`src/rtl/conv_pkg.sv`:
```
// Constants and FSM state encoding shared by the convolution memory,
// loader and datapath blocks.
package conv_pkg;

    localparam int DATA_W    = 8;
    localparam int IN_DEPTH  = 16;
    localparam int FLT_DEPTH = 9;

    typedef enum logic [2:0] {
        IDLE     = 3'd0,
        LOAD_IN  = 3'd1,
        LOAD_FLT = 3'd2,
        CHECK    = 3'd3,
        DONE     = 3'd4
    } ld_state_t;

endpackage

```
`src/rtl/mem_loader_regfile.sv`:
```
// DEPTH x DATA_W write-indexed register bank with a flat read bus and
// asynchronous active-low clear.
module mem_loader_regfile #(
    parameter  int DEPTH  = 16,
    parameter  int DATA_W = 8,
    localparam int AW     = (DEPTH > 1) ? $clog2(DEPTH) : 1
) (
    input  logic                    clk,
    input  logic                    rst_n,
    input  logic                    we,
    input  logic [AW-1:0]           waddr,
    input  logic [DATA_W-1:0]       wdata,
    output logic [DEPTH*DATA_W-1:0] flat
);

    for (genvar i = 0; i < DEPTH; i++) begin : g_el
        logic [DATA_W-1:0] q;

        always_ff @(posedge clk or negedge rst_n) begin
            if (!rst_n)
                q <= '0;
            else if (we && waddr == AW'(i))
                q <= wdata;
        end

        assign flat[i*DATA_W +: DATA_W] = q;
    end

endmodule

```
`src/rtl/mem_loader.sv`:
```
// Stream-to-buffer loader: fills a 4x4 input tile and a 3x3 filter from a
// valid/ready byte stream. Optional trailing checksum byte: MEM_LOADER_CKSUM_EN.
module mem_loader #(
    parameter int DATA_W    = conv_pkg::DATA_W,
    parameter int IN_DEPTH  = conv_pkg::IN_DEPTH,
    parameter int FLT_DEPTH = conv_pkg::FLT_DEPTH
) (
    input  logic                        clk,
    input  logic                        rst,
    input  logic                        start,
    input  logic                        abort,
    input  logic                        s_valid,
    input  logic [DATA_W-1:0]           s_data,
    output logic                        s_ready,
    output logic [IN_DEPTH*DATA_W-1:0]  input_flat,
    output logic [FLT_DEPTH*DATA_W-1:0] filter_flat,
    output logic                        busy,
    output logic                        load_done,
    output logic                        err
);
    import conv_pkg::*;

    localparam int CNT_W = $clog2(IN_DEPTH);

    ld_state_t        state;
    logic [CNT_W-1:0] cnt;
    logic             xfer;
    logic             we_in;
    logic             we_flt;

    // Abort takes precedence over a coincident transfer, so an aborted
    // cycle never writes a byte.
    assign xfer   = s_valid && s_ready && !abort;
    assign we_in  = xfer && (state == LOAD_IN);
    assign we_flt = xfer && (state == LOAD_FLT);

`ifdef MEM_LOADER_CKSUM_EN
    logic [DATA_W-1:0] sum;
    logic              err_q;
    assign err = err_q;
`else
    assign err = 1'b0;
`endif

    always_ff @(posedge clk or negedge rst) begin
        if (!rst) begin
            state     <= IDLE;
            cnt       <= '0;
            s_ready   <= 1'b0;
            busy      <= 1'b0;
            load_done <= 1'b0;
`ifdef MEM_LOADER_CKSUM_EN
            sum       <= '0;
            err_q     <= 1'b0;
`endif
        end else begin
            case (state)
                IDLE, DONE: begin
                    if (start) begin
                        state     <= LOAD_IN;
                        cnt       <= '0;
                        s_ready   <= 1'b1;
                        busy      <= 1'b1;
                        load_done <= 1'b0;
`ifdef MEM_LOADER_CKSUM_EN
                        sum       <= '0;
                        err_q     <= 1'b0;
`endif
                    end
                end
                LOAD_IN: begin
                    if (abort) begin
                        state   <= IDLE;
                        cnt     <= '0;
                        s_ready <= 1'b0;
                        busy    <= 1'b0;
                    end else if (xfer) begin
`ifdef MEM_LOADER_CKSUM_EN
                        sum <= sum + s_data;
`endif
                        if (cnt == CNT_W'(IN_DEPTH - 1)) begin
                            state <= LOAD_FLT;
                            cnt   <= '0;
                        end else begin
                            cnt <= cnt + 1'b1;
                        end
                    end
                end
                LOAD_FLT: begin
                    if (abort) begin
                        state   <= IDLE;
                        cnt     <= '0;
                        s_ready <= 1'b0;
                        busy    <= 1'b0;
                    end else if (xfer) begin
`ifdef MEM_LOADER_CKSUM_EN
                        sum <= sum + s_data;
`endif
                        if (cnt == CNT_W'(FLT_DEPTH - 1)) begin
                            cnt <= '0;
`ifdef MEM_LOADER_CKSUM_EN
                            state <= CHECK;
`else
                            state     <= DONE;
                            s_ready   <= 1'b0;
                            busy      <= 1'b0;
                            load_done <= 1'b1;
`endif
                        end else begin
                            cnt <= cnt + 1'b1;
                        end
                    end
                end
`ifdef MEM_LOADER_CKSUM_EN
                CHECK: begin
                    if (abort) begin
                        state   <= IDLE;
                        cnt     <= '0;
                        s_ready <= 1'b0;
                        busy    <= 1'b0;
                    end else if (xfer) begin
                        state     <= DONE;
                        s_ready   <= 1'b0;
                        busy      <= 1'b0;
                        load_done <= 1'b1;
                        err_q     <= (s_data != sum);
                    end
                end
`endif
                default: begin
                    state   <= IDLE;
                    cnt     <= '0;
                    s_ready <= 1'b0;
                    busy    <= 1'b0;
                end
            endcase
        end
    end

    mem_loader_regfile #(
        .DEPTH (IN_DEPTH),
        .DATA_W(DATA_W)
    ) u_in_buf (
        .clk  (clk),
        .rst_n(rst),
        .we   (we_in),
        .waddr(cnt),
        .wdata(s_data),
        .flat (input_flat)
    );

    mem_loader_regfile #(
        .DEPTH (FLT_DEPTH),
        .DATA_W(DATA_W)
    ) u_flt_buf (
        .clk  (clk),
        .rst_n(rst),
        .we   (we_flt),
        .waddr(cnt),
        .wdata(s_data),
        .flat (filter_flat)
    );

endmodule
```
`config.mk`:
```
export PLATFORM = ihp-sg13g2
export DESIGN_NAME = mem_loader
export DESIGN_NICKNAME = d
export VERILOG_FILES = /design/src/rtl/conv_pkg.sv /design/src/rtl/mem_loader_regfile.sv /design/src/rtl/mem_loader.sv
export SDC_FILE = /design/constraint.sdc
export NUM_CORES = 1
export LEC_CHECK = 0
export BUFFER_PORTS_ARGS = -buffer_cell sg13g2_buf_2
export CORE_ASPECT_RATIO = 0.75
export CORE_MARGIN = 20
export CORE_UTILIZATION = 30
export CTS_CLUSTER_DIAMETER = 40
export DETAILED_ROUTE_END_ITERATION = 12
export HOLD_SLACK_MARGIN = 0.08
export PLACE_DENSITY = 0.57
export REMOVE_ABC_BUFFERS = 1
export SLEW_MARGIN = 10
export SYNTH_ARGS = -nofsm -noshare
export SYNTH_HDL_FRONTEND = slang
export SYNTH_SLANG_ARGS = --single-unit
```
`constraint.sdc`:
```
create_clock -name clk -period 2.5 [get_ports clk]
set_input_delay 0.375 -clock clk [delete_from_list [all_inputs] [get_ports clk]]
set_output_delay 0.375 -clock clk [all_outputs]
set_load 0.02 [all_outputs]
```
======== Yosys cells after proc, flatten, opt, wreduce, memory -nomap -nowiden ========
Cells that the tools add are included.
W data, S select, Z words.
storage, ports and cells
  output and inout bits ................... 204
  word-level logic and storage cells ...... 122
  register bits after elaboration ......... 209
  input port bits ......................... 13
operators by class
  add/sub/neg operators ................... 1
  equal/unequal tests ..................... 27
  reductions and logical operators ........ 38
  mux-type cells .......................... 27
operators with widths
  cell                   count
  $eq A4 B4 Y1 const B   8
  $logic_and A1 B1 Y1    29
  $mux W4                7
  $mux W3                7
  $eq A4 B3 Y1 const B   4
  $pmux W4 S3            1
  $reduce_and A5 Y1      2
  $mux W1                9
  $pmux W3 S3            1
  $eq A4 B2 Y1 const B   2
  $ne A2 B2 Y1 const B   4
  $ne A3 B2 Y1 const B   2
  $ne A3 B3 Y1 const B   2
  $add A4 B1 Y4 const B  1
  $eq A4 B1 Y1 const B   1
  $logic_not A4 Y1       1
  $reduce_and A4 Y1      1
  $eq A3 B1 Y1 const B   1
  $eq A3 B2 Y1 const B   1
  $eq A3 B3 Y1 const B   1
  $logic_not A3 Y1       1
  $pmux W1 S3            1
  $reduce_and A3 Y1      1
  $ne A2 B1 Y1 const B   1
  4 further kinds        4

======== Logic depth before layout (Yosys ltp) ========
Gate-level depths: netlist of run 1.
  word-level depth ........................ 5
  mapped depth ............................ 8
  depth with buffers taken out ............ 5

======== Modules after synthesis ========
Synthesis of run 1 repeated with hierarchy kept, for this count alone.
unflattened totals
  cell total of the unflattened synthesis .. 532
  area, all modules ....................... 15262.6 um2
modules (own cells, without submodules)
  module                          instances  cells each  sequential area each (um2)  area each (um2)
  mem_loader_regfile (u_in_buf)   1          292         6270.6                      9008.5
  mem_loader_regfile (u_flt_buf)  1          170         3527.2                      5201.9
  mem_loader                      1          70          440.9                       1052.2

======== Least setup slack after synthesis of run 1 ========
OpenSTA, ideal clock, no wires.
  path kind ............................... input-to-reg
  start point ............................. input port abort
  end point ............................... register u_in_buf.g_el[15].q[0]
  arrival ................................. 1.217 ns
  path slack .............................. 1.161 ns
  required time ........................... 2.378 ns
  stages .................................. 7
  path buffers ............................ 2
  cells stage by stage .................... or2_1 > buf_4 > nor3_2 > and3_2 > nor2b_2 > buf_8 > mux2_1
between the ends
  cells in the longest elaborated chain, start to end .. 4
RTL lines
  element               line                      source
  from (decl)           mem_loader.sv:11          input logic abort,
  $logic_not A1 Y1      mem_loader.sv:33          assign xfer = s_valid && s_ready && !abort;
  $logic_and A1 B1 Y1   mem_loader.sv:33
  $logic_and A1 B1 Y1   mem_loader.sv:34          assign we_in = xfer && (state == LOAD_IN);
  $logic_and A1 B1 Y1   mem_loader_regfile.sv:22  else if (we && waddr == AW'(i))
  to (signal assigned)  mem_loader_regfile.sv:23  q <= wdata;
  to (decl)             mem_loader_regfile.sv:17  logic [DATA_W-1:0] q;
Every way passes these cells.
A chain may end at the register's enable or synchronous reset.

==> impl_metrics.ini, run 1 <==
[synthesis]
ys_warn_count = 1
netlist_area_um2 = 15470
synth_seq_cells = 209
avgSynthCellArea_um2 = 27.72
seq_area_frac_synth_pct = 66.20
netlist_instances = 558
synth.distinct_cells = 32

[worst_setup_path]
required_ns = 2.68
path_buf_inv = 1
cpPeakStageDelay_ns = 0.46
startpoint_type = register
crit_arrival_ns = 1.83
crit_fanout = 8
critPathKind = reg -> reg
rrSetupSlack_ns = 0.85
worst_path_max_delay_cell = nand3_1
crit_family = simple AND/OR/NAND/NOR gates
critPathCaptureType = register
crit_chain = nand2_1, nor3_2, buf_1, nand3_1, mux2_1

[detailed_routing]
vias_per_cell = 5.907
wl_um = 35320
dr_wl_metal4_um = 50
wl_metal3_um = 17840
wl_metal2_um = 17430
final_antenna_net_count = 0
detail_route.wl_per_cell_um = 40.97
num_vias = 5092
drt_first_pass_iters = 4
drtIter0Drc = 199
route.detailed.drc = 0

[placement]
gp_congestion = 0.5338
numPortBuffers = 215
dp_hpwl_um = 27210

[die]
dieWidth_um = 302.2
num_rows = 51
io-pin-count = 217
die-area_um2 = 71510
taps = 0
core_area_um2 = 50430
fp.dieH_um = 236.6
initial_core_util_pct = 30.67

[sta]
timing.fmax_mhz = 607.8
fin_skew_ns = 0.007449
slew_headroom_pct = 78.30
drv_fanout = 0
worstMarginPinSlew_ns = 0.5440
fin_crit_sh_pct = 65.81
finalHoldViolCount = 0
fin_crit_ns = 1.645
finalSetupViolCount = 0
holdWs_ns = 0.2649
slew_violations = 0
rsz0062_at_grt = no
fin_setup_tns_ns = 0

[clock_tree]
cts_tree = built
cts.clk_slew.worst_paths_ns = 0.03
numCtsBuffers = 48
cts-resized-gates = 0
clock_latency_ns = 0.30
ctsHoldBuffers = 0
clock_sinks = 209
root_buffer = buf_8
cts_setup_buffers = 0
ctsLongestPathBuffers = 3
h-tree-depth = 3

[final_layout]
mostFrequentLayoutCell = buf_2
fill_cells = 2983
layout_common_cells = buf_2, dfrbpq_1, mux2_1, buf_1, buf_16
diodes = 0
nets = 849
drive_gt1_share_pct = 35.50
area_delta_synth_final_pct = 27.70

[global_route]
grt.overflow.total = 0
grt_pass1_wl_um = 49900
grtUsageTotal_pct = 6.400
grt_pass1_vias = 5849
grt_max_degree = 9
antenna_found_initial = 0

[outcome]
status = completed

[pwr]
finalPower_mw = 9.630
p_leak_nw = 2083
power_density_nw_per_um2 = 487.6
peakVddDrop_uv = 4304

[min_path]
worstHoldPathType = in -> reg

[job]
max-cap-violations = 0
-- kinds of logic after synthesis --
family                 Yosys count  share of synthesized area [%]
DFF                            209                          66.20
AOI/OAI and AO/OA               16                          1.032
muxes                          202                          23.70
and+or+nand+nor                 69                          4.200
buffers and inverters           61                          4.822
other                            1                        0.04693
-- through the flow --
step	cells	setup WS, ns	area (µm²)	util, %
3_3_place_gp	786	0.6249	17210	34.12
5_1_grt	862	0.7264	19750	39.16
3_5_place_dp	786	0.5949	17210	34.12
2_1_floorplan	499	0.9020	14730	-
4_1_cts	862	0.8342	19750	39.16
6_report	862	0.8546	19750	39.16
-- flip-flops by register name (all words and copies together), names as in the netlist --
register / count
load_done: 1
cnt: 4
busy: 1
u_in_buf.g_el.q: 128
state: 3
u_flt_buf.g_el.q: 72
-- worst paths after layout --
check	startpoint	to	cells after the start
min in group asynchronous	rst	u_in_buf.g_el[3].q[0]	1
max in group asynchronous	rst	u_in_buf.g_el[13].q[3]	4
min reg2reg	load_done	load_done	2
max	busy	u_in_buf.g_el[10].q[4]	5
max reg2reg	busy	u_in_buf.g_el[10].q[4]	5
min	start	busy	3
-- Yosys cell counts --
cell type	number	area [µm²]
a21o_1	2	25.40
buf_4	15	217.7
a22oi_1	1	10.85
and3_1	1	12.70
nand2_1	11	79.83
buf_1	27	196.0
or2_1	2	18.14
nor2b_2	1	12.70
nor2_2	3	32.66
a221oi_1	1	14.52
inv_1	2	10.89
and3_2	1	12.70
dfrbpq_1	209	10240
o21ai_1	6	54.43
buf_8	9	212.3
mux2_1	202	3665
nand2b_2	2	29.03
buf_2	7	63.50
nor2_1	11	79.83
buf_16	1	45.36
a21oi_1	6	54.43
nor2b_1	6	54.43
and4_1	1	14.52
nand2b_1	4	36.29
nand2_2	6	65.32
nor3_2	2	32.66
tielo	1	7.258
nand4_1	2	21.77
nand3_1	10	90.72
and2_1	2	18.14
and2_2	1	10.89
nor3_1	3	27.22
-- layer usage --
layer | GRT usage (%) | part of all wire, % | vias up
Metal5 | 0 | 0 | -
Metal4 | 0 | 0.14 | 0
Metal3 | 11.80 | 51 | 8
Metal2 | 13.97 | 49 | 2402
Metal1 | - | - | 2682
-- final cells by class --
cell class | count | area, µm² | share of cell area [%]
inverter | 2 | 10.89 | 0.05512
clock buffer | 60 | 2417 | 12.24
tie | 1 | 7.258 | 0.03675
sequential | 209 | 10240 | 51.84
timing repair buffer | 287 | 2478 | 12.55
clock inverter | 16 | 123.4 | 0.6247
multi-input combinational | 287 | 4474 | 22.66
-- where the power goes --
| part | total, mW | internal [mW] | switching, mW |
|---|---|---|---|
| clock | 4.36 | 3.10 | 1.26 |
| sequential | 4.80 | 4.74 | 0.0623 |
| combinational | 0.468 | 0.183 | 0.284 |
-- tightest hold or removal path, cell delays in order --
cell	delay, ns
buf_2	0.07
nand2_1	0.05
nand2_1	0.04
(Power assumes the default switching activity.)
==> inputs of run 2 (changes only) <==
Settings changed: PLACE_DENSITY 0.57 to 0.59.
Clock period 2.5 ns to 1.5 ns, I/O delays scaled along.
==> run 2 against run 1 <==
Effect of this change:
- clock power rose by 60%
- total power increased by 64%
- sequential share of layout area down 0.47 points
- critical endpoint is now u_in_buf.g_el[11].q[5]
==> impl_metrics.ini, run 2 (synthesized netlist as in run 1, its figures left out) <==
[sta]
worstMarginPinSlew_ns = 0.3217
fin_setup_tns_ns = 0
timing.fmax_mhz = 718.5
fin_skew_ns = 0.006964
holdWs_ns = 0.1289
rsz0062_at_grt = no
slew_violations = 0
fin_crit_sh_pct = 92.79
finalHoldViolCount = 0
finalSetupViolCount = 0
drv_fanout = 0
slew_headroom_pct = 87.17
layout_setup_ws_ns = 0.1082
fin_crit_ns = 1.392

[worst_setup_path]
startpoint_type = register
critPathCaptureType = register
worst_path_max_delay_cell = and4_2
required_ns = 1.69
critPathKind = reg -> reg
crit_family = simple AND/OR/NAND/NOR gates
cpPeakStageDelay_ns = 0.32
crit_fanout = 8
crit_chain = nand2b_2, nor3_2, buf_1, and4_2, mux2_1
crit_arrival_ns = 1.58
path_buf_inv = 1

[min_path]
worstHoldPathType = in -> reg

[final_layout]
diodes = 0
fill_cells = 2968
area_delta_synth_final_pct = 28.86
largest_reg_flops = 128
mostFrequentLayoutCell = buf_2
largest-register = u_in_buf.g_el.q
drive_gt1_share_pct = 37.74
multi_input_area_um2 = 4476
layout_common_cells = buf_2, dfrbpq_1, mux2_1, buf_1, buf_16
reg.largest.list = u_in_buf.g_el.q x128, u_flt_buf.g_el.q x72, cnt x4
final_area_um2 = 19930
post-route-util_pct = 39.52
regArea_um2 = 10240
nets = 873

[detailed_routing]
wl_um = 36170
vias_per_cell = 5.815
route.detailed.drc = 0
drt_first_pass_iters = 4
dr_wl_metal4_um = 88
wl_metal2_um = 18240
num_vias = 5146
wl_metal3_um = 17830
detail_route.wl_per_cell_um = 40.87
drtIter0Drc = 195
final_antenna_net_count = 0

[pwr]
peakVddDrop_uv = 12310
p_sw_mw = 2.649
p_leak_nw = 2071
power.share.clock_pct = 44.2
switching_share_pct = 16.80
p_int_mw = 13.12
pwr-share-seq_pct = 50.7
pwr-share-comb_pct = 5.1
power_density_nw_per_um2 = 791.2

[placement]
pre_cts_slack_ns = 0.01169
dp_hpwl_um = 27640
gp_congestion = 0.5290
dpl-instance-area_um2 = 17490
numPortBuffers = 215

[global_route]
grt_pass1_wl_um = 51310
grt_use_metal4_pct = 0
grtUsageTotal_pct = 6.605
grt.overflow.total = 0
grt_max_degree = 9
top_usage_layer = Metal2
grt_pass1_vias = 5965
metal2_usage_pct = 14.71
antenna_found_initial = 0
grtUsagemetal3_pct = 11.94

[clock_tree]
clock_latency_ns = 0.31
h-tree-depth = 3
clock_sinks = 209
root_buffer = buf_8
ctsHoldBuffers = 0
cts_tree = built
numCtsBuffers = 48
ctsLongestPathBuffers = 3
cts.clk_slew.worst_paths_ns = 0.02

[die]
fp.dieH_um = 236.6
core_area_um2 = 50430
die-area_um2 = 71510
initial_core_util_pct = 30.67
num_rows = 51
taps = 0
dieWidth_um = 302.2
io-pin-count = 217

[job]
max-cap-violations = 0

[outcome]
status = completed
## run 2: cell types whose count changed in the layout (fill, tap and decap cells not counted), moves of 2 or more
cell   previous run  this run
inv_4             4         6
buf_4             0         5
buf_2           218       241
inv_1             6         8
buf_8            14        12
buf_1            69        63
## run 2: power by group through the flow
stage          registers (mW)  logic [mW]  clock network (mW)
3_5_place_dp             8.06       0.822                   0
2_1_floorplan            8.18       0.192                   0
6_report                 8.00       0.807                6.96
3_3_place_gp             8.06       0.818                   0
5_1_grt                  8.01       0.882                7.25
4_1_cts                  8.00       0.829                7.03
## run 2: metrics by stage
step / power [mW] / cells
3_3_place_gp: 8.875 / 810
2_1_floorplan: 8.376 / 499
6_report: 15.77 / 885
4_1_cts: 15.85 / 885
5_1_grt: 16.15 / 885
3_5_place_dp: 8.877 / 810
## run 2: final timing paths
path | end | slack, ns | cells past startpoint | from
min in group asynchronous | u_in_buf.g_el[3].q[5] | 0.20 | 2 | rst
worst max-delay path | u_in_buf.g_el[11].q[5] | 0.11 | 5 | state[1]
max in group asynchronous | u_in_buf.g_el[3].q[3] | 0.83 | 4 | rst
worst max register to register | u_in_buf.g_el[11].q[5] | 0.11 | 5 | state[1]
worst min register to register | load_done | 0.30 | 2 | load_done
worst min-delay path | state[0] | 0.13 | 3 | start
## run 2: repair_timing
action	4_1_cts	5_1_grt
resized for setup	0	1
endpoints found under the setup margin	0	5
setup buffers	0	0
## run 2: worst reg2reg max path, stage delays in order (launching register included)
cell and delay [ns]:
dfrbpq_1 0.23, nand2b_2 0.17, nor3_2 0.17, buf_1 0.19, and4_2 0.32, mux2_1 0.19
## run 2: layout make-up
type	instances	share of cell area, %
tie	1	0.03642
clock buffer	55	11.43
timing repair buffer	311	13.87
sequential	209	51.37
clock inverter	20	0.7830
multi-input combinational	287	22.46
inverter	2	0.05462
## run 2: per-layer routing
metal   vias up  share of wire (%)
Metal1     2728                  -
Metal2     2400                 50
Metal3       16                 49
Metal4        2               0.24
Metal5        -              0.050
